`src/rtl/spi_resp_pkg.sv`:
```
// Shared types and command codes for the SPI memory responder.
package spi_resp_pkg;

  typedef enum logic [2:0] {IDLE, CMD, ADDR, RD_DATA, WR_DATA, DISCARD} state_t;

  localparam logic [7:0] CMD_READ   = 8'h03;
  localparam logic [7:0] CMD_WRITE  = 8'h02;
  localparam logic [7:0] CMD_STATUS = 8'h05;

  function automatic logic [15:0] sat_inc16(input logic [15:0] v);
    return (v == 16'hFFFF) ? v : v + 16'd1;
  endfunction

endpackage

```
`src/rtl/spi_sync_edge.sv`:
```
// 2-FF synchroniser for sclk/cs_n/mosi plus sclk rise/fall detection.
module spi_sync_edge (
  input  logic clock,
  input  logic reset,
  input  logic sclk,
  input  logic cs_n,
  input  logic mosi,
  output logic cs_n_s,
  output logic mosi_s,
  output logic rise,
  output logic fall
);

  // bit order {sclk, cs_n, mosi}
  logic [2:0] s1_q, s1_d, s2_q, s2_d;
  logic       prev_q, prev_d;

  always_comb begin
    s1_d   = {sclk, cs_n, mosi};
    s2_d   = s1_q;
    prev_d = s2_q[2];
  end

  // cs_n resets to "selected" so the responder cannot treat the first
  // synchroniser fill after reset as a frame boundary.
  always_ff @(posedge clock or negedge reset) begin
    if (!reset) begin
      s1_q   <= '0;
      s2_q   <= '0;
      prev_q <= 1'b0;
    end else begin
      s1_q   <= s1_d;
      s2_q   <= s2_d;
      prev_q <= prev_d;
    end
  end

  assign cs_n_s = s2_q[1];
  assign mosi_s = s2_q[0];
  assign rise   = s2_q[2] & ~prev_q;
  assign fall   = ~s2_q[2] & prev_q;

endmodule

```
`src/rtl/spi_mem_responder.sv`:
```
// SPI mode-0 slave bridging a master to a single-port RAM (read/write bursts).
// Optional status command (0x05) enabled by defining SPI_RESP_STATUS_EN.
module spi_mem_responder
  import spi_resp_pkg::*;
#(
  parameter int ADDR_WIDTH = 8,
  parameter int DATA_WIDTH = 32
) (
  input  logic                  clock,
  input  logic                  reset,
  input  logic                  sclk,
  input  logic                  cs_n,
  input  logic                  mosi,
  output logic                  miso,
  output logic                  miso_oe,
  output logic [ADDR_WIDTH-1:0] ram_addr,
  output logic                  ram_we,
  output logic [DATA_WIDTH-1:0] ram_wdata,
  input  logic [DATA_WIDTH-1:0] ram_rdata,
  output logic                  xfer_done
);

  logic cs_n_s, mosi_s, rise, fall;

  spi_sync_edge u_sync (
    .clock  (clock),
    .reset  (reset),
    .sclk   (sclk),
    .cs_n   (cs_n),
    .mosi   (mosi),
    .cs_n_s (cs_n_s),
    .mosi_s (mosi_s),
    .rise   (rise),
    .fall   (fall)
  );

  state_t                state_q, state_d;
  logic [7:0]            cnt_q, cnt_d;
  logic [DATA_WIDTH-1:0] shift_q, shift_d;
  logic                  rd_q, rd_d;
  logic                  armed_q, armed_d;
  logic [1:0]            ld_pipe_q, ld_pipe_d;
  logic                  miso_q, miso_d;
  logic                  oe_q, oe_d;
  logic [ADDR_WIDTH-1:0] addr_q, addr_d;
  logic                  we_q, we_d;
  logic [DATA_WIDTH-1:0] wdata_q, wdata_d;
  logic                  done_q, done_d;

  logic [DATA_WIDTH-1:0] newbits, load_word, cur_word;

`ifdef SPI_RESP_STATUS_EN
  logic        stat_q, stat_d;
  logic [15:0] wr_cnt_q, wr_cnt_d, rd_cnt_q, rd_cnt_d;
  assign load_word = stat_q ? DATA_WIDTH'({wr_cnt_q, rd_cnt_q}) : ram_rdata;
`else
  assign load_word = ram_rdata;
`endif

  assign newbits = {shift_q[DATA_WIDTH-2:0], mosi_s};
  // ld_pipe[1] marks the clock in which the fetched word is valid; bypass it
  // so a fall landing in that same clock still sees the new MSB.
  assign cur_word = ld_pipe_q[1] ? load_word : shift_q;

  always_comb begin
    state_d   = state_q;
    cnt_d     = cnt_q;
    shift_d   = shift_q;
    rd_d      = rd_q;
    armed_d   = armed_q;
    ld_pipe_d = {ld_pipe_q[0], 1'b0};
    miso_d    = miso_q;
    oe_d      = oe_q;
    addr_d    = addr_q;
    we_d      = 1'b0;
    wdata_d   = wdata_q;
    done_d    = 1'b0;
`ifdef SPI_RESP_STATUS_EN
    stat_d    = stat_q;
    wr_cnt_d  = we_q ? sat_inc16(wr_cnt_q) : wr_cnt_q;
    rd_cnt_d  = rd_cnt_q;
`endif

    // Post-write increment runs regardless of cs_n so a scheduled write completes.
    if (we_q) addr_d = addr_q + ADDR_WIDTH'(1);

    if (cs_n_s) begin
      state_d = IDLE;
      cnt_d   = '0;
      oe_d    = 1'b0;
      miso_d  = 1'b0;
      armed_d = 1'b1;
`ifdef SPI_RESP_STATUS_EN
      stat_d  = 1'b0;
`endif
    end else begin
      case (state_q)
        IDLE: begin
          cnt_d = '0;
          if (armed_q) state_d = CMD;
        end
        CMD: if (rise) begin
          shift_d = newbits;
          cnt_d   = cnt_q + 8'd1;
          if (cnt_q == 8'd7) begin
            cnt_d = '0;
            case (newbits[7:0])
              CMD_READ:   begin state_d = ADDR; rd_d = 1'b1; end
              CMD_WRITE:  begin state_d = ADDR; rd_d = 1'b0; end
`ifdef SPI_RESP_STATUS_EN
              CMD_STATUS: begin
                state_d      = RD_DATA;
                stat_d       = 1'b1;
                ld_pipe_d[0] = 1'b1;
              end
`endif
              default:    state_d = DISCARD;
            endcase
          end
        end
        ADDR: if (rise) begin
          shift_d = newbits;
          cnt_d   = cnt_q + 8'd1;
          if (cnt_q == 8'(ADDR_WIDTH-1)) begin
            cnt_d  = '0;
            addr_d = newbits[ADDR_WIDTH-1:0];
            if (rd_q) begin
              state_d      = RD_DATA;
              ld_pipe_d[0] = 1'b1;
            end else begin
              state_d = WR_DATA;
            end
          end
        end
        RD_DATA: begin
          shift_d = cur_word;
          if (fall) begin
            oe_d    = 1'b1;
            miso_d  = cur_word[DATA_WIDTH-1];
            shift_d = {cur_word[DATA_WIDTH-2:0], 1'b0};
          end
          if (rise) begin
            cnt_d = cnt_q + 8'd1;
            if (cnt_q == 8'(DATA_WIDTH-1)) begin
              cnt_d        = '0;
              done_d       = 1'b1;
              ld_pipe_d[0] = 1'b1;
`ifdef SPI_RESP_STATUS_EN
              if (!stat_q) begin
                addr_d   = addr_q + ADDR_WIDTH'(1);
                rd_cnt_d = sat_inc16(rd_cnt_q);
              end
`else
              addr_d = addr_q + ADDR_WIDTH'(1);
`endif
            end
          end
        end
        WR_DATA: if (rise) begin
          shift_d = newbits;
          cnt_d   = cnt_q + 8'd1;
          if (cnt_q == 8'(DATA_WIDTH-1)) begin
            cnt_d   = '0;
            wdata_d = newbits;
            we_d    = 1'b1;
            done_d  = 1'b1;
          end
        end
        DISCARD: ;
        default: state_d = IDLE;
      endcase
    end
  end

  always_ff @(posedge clock or negedge reset) begin
    if (!reset) begin
      state_q   <= IDLE;
      cnt_q     <= '0;
      shift_q   <= '0;
      rd_q      <= 1'b0;
      armed_q   <= 1'b0;
      ld_pipe_q <= '0;
      miso_q    <= 1'b0;
      oe_q      <= 1'b0;
      addr_q    <= '0;
      we_q      <= 1'b0;
      wdata_q   <= '0;
      done_q    <= 1'b0;
    end else begin
      state_q   <= state_d;
      cnt_q     <= cnt_d;
      shift_q   <= shift_d;
      rd_q      <= rd_d;
      armed_q   <= armed_d;
      ld_pipe_q <= ld_pipe_d;
      miso_q    <= miso_d;
      oe_q      <= oe_d;
      addr_q    <= addr_d;
      we_q      <= we_d;
      wdata_q   <= wdata_d;
      done_q    <= done_d;
    end
  end

`ifdef SPI_RESP_STATUS_EN
  always_ff @(posedge clock or negedge reset) begin
    if (!reset) begin
      stat_q   <= 1'b0;
      wr_cnt_q <= '0;
      rd_cnt_q <= '0;
    end else begin
      stat_q   <= stat_d;
      wr_cnt_q <= wr_cnt_d;
      rd_cnt_q <= rd_cnt_d;
    end
  end
`endif

  assign miso      = miso_q;
  assign miso_oe   = oe_q;
  assign ram_addr  = addr_q;
  assign ram_we    = we_q;
  assign ram_wdata = wdata_q;
  assign xfer_done = done_q;

endmodule
```
`config.mk`:
```
export PLATFORM = ihp-sg13g2
export DESIGN_NAME = spi_mem_responder
export DESIGN_NICKNAME = d
export VERILOG_FILES = /design/src/rtl/spi_resp_pkg.sv /design/src/rtl/spi_sync_edge.sv /design/src/rtl/spi_mem_responder.sv
export SDC_FILE = /design/constraint.sdc
export NUM_CORES = 1
export LEC_CHECK = 0
export BUFFER_PORTS_ARGS = -buffer_cell sg13g2_buf_2
export CORE_MARGIN = 20
export CORE_UTILIZATION = 63
export DETAILED_ROUTE_END_ITERATION = 8
export GPL_TIMING_DRIVEN = 0
export HOLD_SLACK_MARGIN = 0.1
export PLACE_DENSITY = 0.95
export SYNTH_ARGS = -nofsm -noshare
export SYNTH_HDL_FRONTEND = slang
export SYNTH_SLANG_ARGS = --single-unit
```
`constraint.sdc`:
```
create_clock -name clock -period 2.2 [get_ports clock]
set_input_delay 0.22 -clock clock [delete_from_list [all_inputs] [get_ports clock]]
set_output_delay 0.22 -clock clock [all_outputs]
set_load 0.05 [all_outputs]
```
==> results.json, run 1 <==
{
  "status": "finished with violations",
  "violations": "fanout limit",
  "place_inst": 689,
  "multi_input_area_um2": 4620,
  "drv_fanout": 1,
  "synth_comb_area_leader": "simple AND/OR/NAND/NOR gates",
  "min-delay-start": "u_sync.s1_q[1]$_DFF_PN0_",
  "tap_cells": 0,
  "grt_pass1_wl_um": 36900,
  "metal3WireLength_um": 9760,
  "num_vias": 5289,
  "syn_nets": 595,
  "critPathRequiredTime_ns": 2.41,
  "drive_gt1_share_pct": 18.1,
  "rows": 32,
  "end_kind": "flop",
  "start_util_pct": 66.0,
  "power_leakage_nw": 313,
  "seq_area_frac_synth_pct": 47.8,
  "peakVddDrop_mv": 6.52,
  "rsz0062_at_grt": "no",
  "whs_ns": 0.195,
  "yosysUniqueCellTypes": 34,
  "clock_path_buffers": 2,
  "via_per_inst": 7.32,
  "ant_nets": 0,
  "layout_common_cells": "98 x buf_2, 98 x dfrbpq_1, 76 x buf_1",
  "routed_wirelength_um": 23800,
  "pre_cts_ws_ns": 0.147,
  "fin_util_pct": 76.6,
  "fmax_mhz": 480,
  "cts_root_buffer": "buf_4",
  "slew_headroom_pct": 82.3,
  "die_h_um": 166,
  "die_w_um": 166,
  "hpwlAfterDp_um": 17700,
  "synthSimpleGateAreaFrac_pct": 17.2,
  "grt_max_degree": 17,
  "wl_per_cell_um": 32.9,
  "layout_setup_ws_ns": 0.115,
  "grt_antenna_before_repair": 0,
  "yosysWarnings": 1,
  "place_congestion": 0.524,
  "synthMuxAreaShare_pct": 15.6,
  "report.final.slew_viol_count": 0,
  "crit_path_end": "shift_q[14]$_DFFE_PN0P_",
  "cts_tree": "built",
  "wl_metal2_um": 11200,
  "wl_metal4_um": 2710,
  "synthXorXnorAreaFrac_pct": 0.289,
  "placedInstanceArea_um2": 11100,
  "clock_latency_ns": 0.35,
  "core_um2": 15200,
  "drtIter0Drc": 522,
  "min_path_type": "flop to flop",
  "ys_seq_elements": 98,
  "cts_sinks": 98,
  "fp.dieArea_um2": 27600,
  "path_clk_slew_ns": 0.04,
  "start_kind": "flop",
  "setup-violations-final": 0,
  "r2r_setup_slack_ns": 0.12,
  "syn_area_um2": 10000,
  "register_area_um2": 4800,
  "cap_violations": 0,
  "drtPass1Iterations": 5,
  "cp-startpoint": "state_q[0]$_DFFE_PN0P_",
  "grt_usage_pct": 11.6,
  "skew_ns": 0.00820,
  "final_area_um2": 11700,
  "nets": 748,
  "fill_cells": 577,
  "fin_crit_ns": 2.08,
  "crit_path_max_fanout": 8,
  "stdcell_count": 723,
  "syn_inst": 558,
  "worst_ep_arrival_time_ns": 2.30,
  "timing.final.crit_share_pct": 94.8,
  "synth_compound_area_share_pct": 12.9,
  "antenna_cells": 0,
  "worst_pin_slew_ns": 0.444,
  "grt_pass1_vias": 5226,
  "portBuffers": 80,
  "r2r-end": "shift_q[14]$_DFFE_PN0P_",
  "syn2layout_area_growth_pct": 16.1,
  "timing.rr.start": "state_q[0]$_DFFE_PN0P_",
  "fin_tns_setup_ns": 0,
  "p_total_mw": 5.06,
  "power_density_nw_per_um2": 434,
  "cts_buffers": 17,
  "hold_viol_final": 0,
  "cts_max_level": 4,
  "syn_avg_cell_area_um2": 18.0,
  "crit_type": "flop to flop",
  "reg2reg_depth": 13,
  "overflow": 0,
  "drc_errors": 0,
  "io_pins": 81
}
==> cells by family after synthesis <==
group,after synthesis
buffers and inverters,72
AND/OR/NAND/NOR,186
AO/OA/AOI/OAI,129
multiplexers,71
XOR/XNOR,2
flip-flops,98
==> timing repair <==
| item | CTS | global route |
|---|---|---|
| resized for setup | 0 | 1 |
| endpoints found under the setup margin | 0 | 8 |
| hold buffers | 3 | 0 |
| setup buffers | 0 | 0 |
| endpoints found under the hold margin | 3 | 0 |
==> cells in the mapped netlist (all sizes together) <==
| master | instances | area [um^2] |
|---|---|---|
| a21o | 17 | 216 |
| a21oi | 47 | 432 |
| a221oi | 8 | 116 |
| a22oi | 7 | 75.9 |
| and2 | 15 | 136 |
| and3 | 2 | 25.4 |
| and4 | 2 | 29.0 |
| buf | 53 | 515 |
| dfrbpq | 98 | 4800 |
| inv | 19 | 103 |
| mux2 | 57 | 1030 |
| mux4 | 14 | 533 |
| nand2 | 32 | 232 |
| nand2b | 13 | 123 |
| nand3 | 10 | 90.7 |
| nand3b | 4 | 50.8 |
| nand4 | 5 | 54.4 |
| nor2 | 47 | 348 |
| nor2b | 4 | 36.3 |
| nor3 | 9 | 88.9 |
| nor4 | 12 | 142 |
| o21ai | 50 | 454 |
| or2 | 8 | 72.6 |
| or3 | 20 | 254 |
| or4 | 3 | 43.5 |
| xnor2 | 2 | 29.0 |
==> state kept, by name, summed over array words and instances, names as in the netlist <==
register	cells
xfer_done	1
state_q	3
u_sync.s2_q	3
u_sync.prev_q	1
ram_wdata	32
u_sync.s1_q	3
rd_q	1
cnt_q	8
ram_we	1
miso_oe	1
miso	1
ram_addr	8
armed_q	1
ld_pipe_q	2
shift_q	32
==> worst min path at each step <==
stage	cells past startpoint	endpoint
global route	0	u_sync.s2_q[2]$_DFF_PN0_
detailed placement	0	u_sync.s2_q[2]$_DFF_PN0_
finish	0	u_sync.s2_q[1]$_DFF_PN0_
CTS	0	u_sync.s2_q[2]$_DFF_PN0_
floorplan	0	ld_pipe_q[1]$_DFF_PN0_
global placement	0	u_sync.s2_q[1]$_DFF_PN0_
==> report_power, final <==
part,switching (mW),internal [mW]
Sequential,0.211,2.83
Clock,0.466,0.569
Combinational,0.518,0.472
Total,1.19,3.87
==> per-layer routing <==
metal / track usage [%] / up-vias / share of wire (%)
Metal1: - / 2398 / -
Metal2: 29.5 / 2448 / 47
Metal3: 16.6 / 421 / 41
Metal4: 1.97 / 22 / 11
Metal5: 0.101 / - / 0.55
==> layout make-up <==
cell class | instances | area share, %
inverters | 19 | 0.888
repair buffers | 134 | 9.84
plain buffers | 53 | 4.42
clock buffers | 17 | 3.36
multi-input cells | 388 | 39.6
clock inverters | 14 | 0.654
flip-flops and latches | 98 | 41.2
==> critical path, stage by stage, from the launching register on <==
cell      delay [ns]
dfrbpq_1        0.19
buf_4           0.10
buf_1           0.18
or2_1           0.13
buf_1           0.11
nor4_1          0.06
a21oi_1         0.09
buf_4           0.12
buf_1           0.18
buf_4           0.16
buf_1           0.21
buf_2           0.17
buf_2           0.16
a21oi_1         0.10
Power figures use the tool's default switching activity.
==> run 2: changes to the inputs <==
--- a/config.mk
+++ b/config.mk
@@ -7,11 +7,11 @@
 export LEC_CHECK = 0
 export BUFFER_PORTS_ARGS = -buffer_cell sg13g2_buf_2
 export CORE_MARGIN = 20
-export CORE_UTILIZATION = 63
+export CORE_UTILIZATION = 53
 export DETAILED_ROUTE_END_ITERATION = 8
 export GPL_TIMING_DRIVEN = 0
 export HOLD_SLACK_MARGIN = 0.1
-export PLACE_DENSITY = 0.95
+export PLACE_DENSITY = 0.91
 export SYNTH_ARGS = -nofsm -noshare
 export SYNTH_HDL_FRONTEND = slang
 export SYNTH_SLANG_ARGS = --single-unit
==> constraint.sdc (replaced) <==
create_clock -name clock -period 1.7 [get_ports clock]
set_input_delay 0.17 -clock clock [delete_from_list [all_inputs] [get_ports clock]]
set_output_delay 0.17 -clock clock [all_outputs]
set_load 0.01 [all_outputs]
==> results.json, run 2 (synthesized netlist as in run 1, its figures left out) <==
{
  "overflow": 0,
  "via_per_inst": 7.09,
  "grt_antenna_before_repair": 0,
  "wl_per_cell_um": 32.0,
  "crit_family": "buffers and inverters",
  "topRoutingLayerUsed": "Metal5",
  "comb_power_share_pct": 19.2,
  "worst_pin_slew_ns": 0.440,
  "slew_headroom_pct": 82.4,
  "pre_cts_ws_ns": -0.238,
  "rows": 35,
  "skew_ns": 0.00718,
  "cts_buffers": 17,
  "end_kind": "flop",
  "wl_metal4_um": 2270,
  "min_path_type": "primary input to flop",
  "antenna_cells": 0,
  "clock_latency_ns": 0.35,
  "crit_type": "flop to flop",
  "fmax_mhz": 627,
  "report.final.slew_viol_count": 0,
  "status": "finished with violations",
  "power_leakage_nw": 483,
  "layout_common_cells": "108 x buf_2, 98 x dfrbpq_1, 66 x buf_1",
  "rsz0062_at_grt": "no",
  "power_density_nw_per_um2": 558,
  "grt_pass1_vias": 5019,
  "wl_metal2_um": 11600,
  "metal3WireLength_um": 9290,
  "cts_root_buffer": "buf_4",
  "cts_tree": "built",
  "hpwlAfterDp_um": 18000,
  "ant_nets": 0,
  "routed_wirelength_um": 23300,
  "drtIter0Drc": 479,
  "drive_gt1_share_pct": 20.4,
  "p_sw_mw": 1.54,
  "path_buf_inv": 8,
  "hold_viol_final": 0,
  "critPathSlowestCell": "dfrbpq_1",
  "tap_cells": 0,
  "portBuffers": 80,
  "io_pins": 81,
  "drv_fanout": 1,
  "violations": "fanout limit",
  "nets": 752,
  "die_w_um": 178,
  "grt_usage_pct": 9.98,
  "fin_crit_ns": 1.60,
  "slowest_delay_ns": 0.19,
  "setup-violations-final": 0,
  "core_um2": 18200,
  "grt_pass1_wl_um": 35700,
  "peakVddDrop_mv": 12.2,
  "p_total_mw": 6.56,
  "clock_path_buffers": 2,
  "critPathRequiredTime_ns": 1.92,
  "crit_path_frequent_cell": "buf_4",
  "clkPwrFrac_pct": 20.9,
  "crit_chain": "nand2b_1, buf_2, buf_4, o21ai_1, a21oi_1, buf_4, buf_2, buf_4, buf_4, buf_2, buf_4, o21ai_1",
  "layout_setup_ws_ns": 0.104,
  "worst_ep_arrival_time_ns": 1.82,
  "p_sw_share_pct": 23.5,
  "fp.dieArea_um2": 31500,
  "crit_path_max_fanout": 8,
  "die_h_um": 178,
  "final_common_cell": "buf_2",
  "path_clk_slew_ns": 0.04,
  "cap_violations": 0,
  "cts_sinks": 98,
  "syn2layout_area_growth_pct": 17.0,
  "start_kind": "flop",
  "start_util_pct": 55.3,
  "grt_max_degree": 17,
  "drtPass1Iterations": 5,
  "cts_max_level": 4,
  "sequentialPowerShare_pct": 59.9,
  "place_congestion": 0.500,
  "intPower_mw": 5.02,
  "timing.final.crit_share_pct": 93.9,
  "drc_errors": 0,
  "num_vias": 5153
}
run 2: per-layer routing:
metal / track usage [%] / vias up
Metal1: - / 2410
Metal2: 26.9 / 2376
Metal3: 13.7 / 359
Metal4: 1.04 / 8
Metal5: 0 / -
run 2: timing repair:
item,CTS,global route
hold buffers,3,0
endpoints found under the setup margin,37,19
setup buffers,2,2
hold endpoints to repair,3,0
pin swaps,1,1
gates resized for setup,8,12
run 2: through the flow:
stage	instances	util [%]	hold slack [ns]	setup TNS, ns	area (um^2)
after floorplan	558	-	0.184	0	10000
after global placement	638	59.3	0.184	0	10800
after detailed placement	689	61.3	0.185	-3.30	11100
after CTS	725	64.4	0.146	0	11700
after global routing	727	64.7	0.142	0	11700
final	727	64.7	0.173	0	11700
run 2: worst reg2reg max path: cells and delay by family (launching register included):
family | cells | stage delay [ns]
flops | 1 | 0.19
buf+inv | 8 | 0.94
simple gates | 1 | 0.08
compound gates | 3 | 0.25
run 2: worst paths after layout:
path / from / endpoint / slack, ns / depth (start not counted)
worst max-delay path: u_sync.prev_q$_DFF_PN0_ / shift_q[29]$_DFFE_PN0P_ / 0.10 / 12
worst min-delay path: ram_rdata[16] / shift_q[17]$_DFFE_PN0P_ / 0.17 / 4
worst max register to register: u_sync.prev_q$_DFF_PN0_ / shift_q[29]$_DFFE_PN0P_ / 0.10 / 12
worst min register to register: u_sync.s1_q[1]$_DFF_PN0_ / u_sync.s2_q[1]$_DFF_PN0_ / 0.20 / 0
max in group asynchronous: reset / shift_q[3]$_DFFE_PN0P_ / 0.60 / 6
min in group asynchronous: reset / ram_wdata[0]$_DFFE_PN0P_ / 0.31 / 3
run 2: cell type report:
class | instances | area (um^2)
Fill cell | 860 | 6420
Sequential cell | 98 | 4800
Multi-Input combinational cell | 388 | 4620
Timing Repair Buffer | 138 | 1230
Buffer | 53 | 515
Clock buffer | 17 | 392
Inverter | 19 | 105
Clock inverter | 14 | 76.2
run 2: power by group through the flow:
stage	Clock [mW]	Sequential (mW)	Combinational [mW]
after floorplan	0	3.85	0.904
after global placement	0	3.93	1.09
after detailed placement	0	3.96	1.20
after CTS	1.38	3.92	1.22
after global routing	1.48	3.96	1.36
final	1.37	3.93	1.26
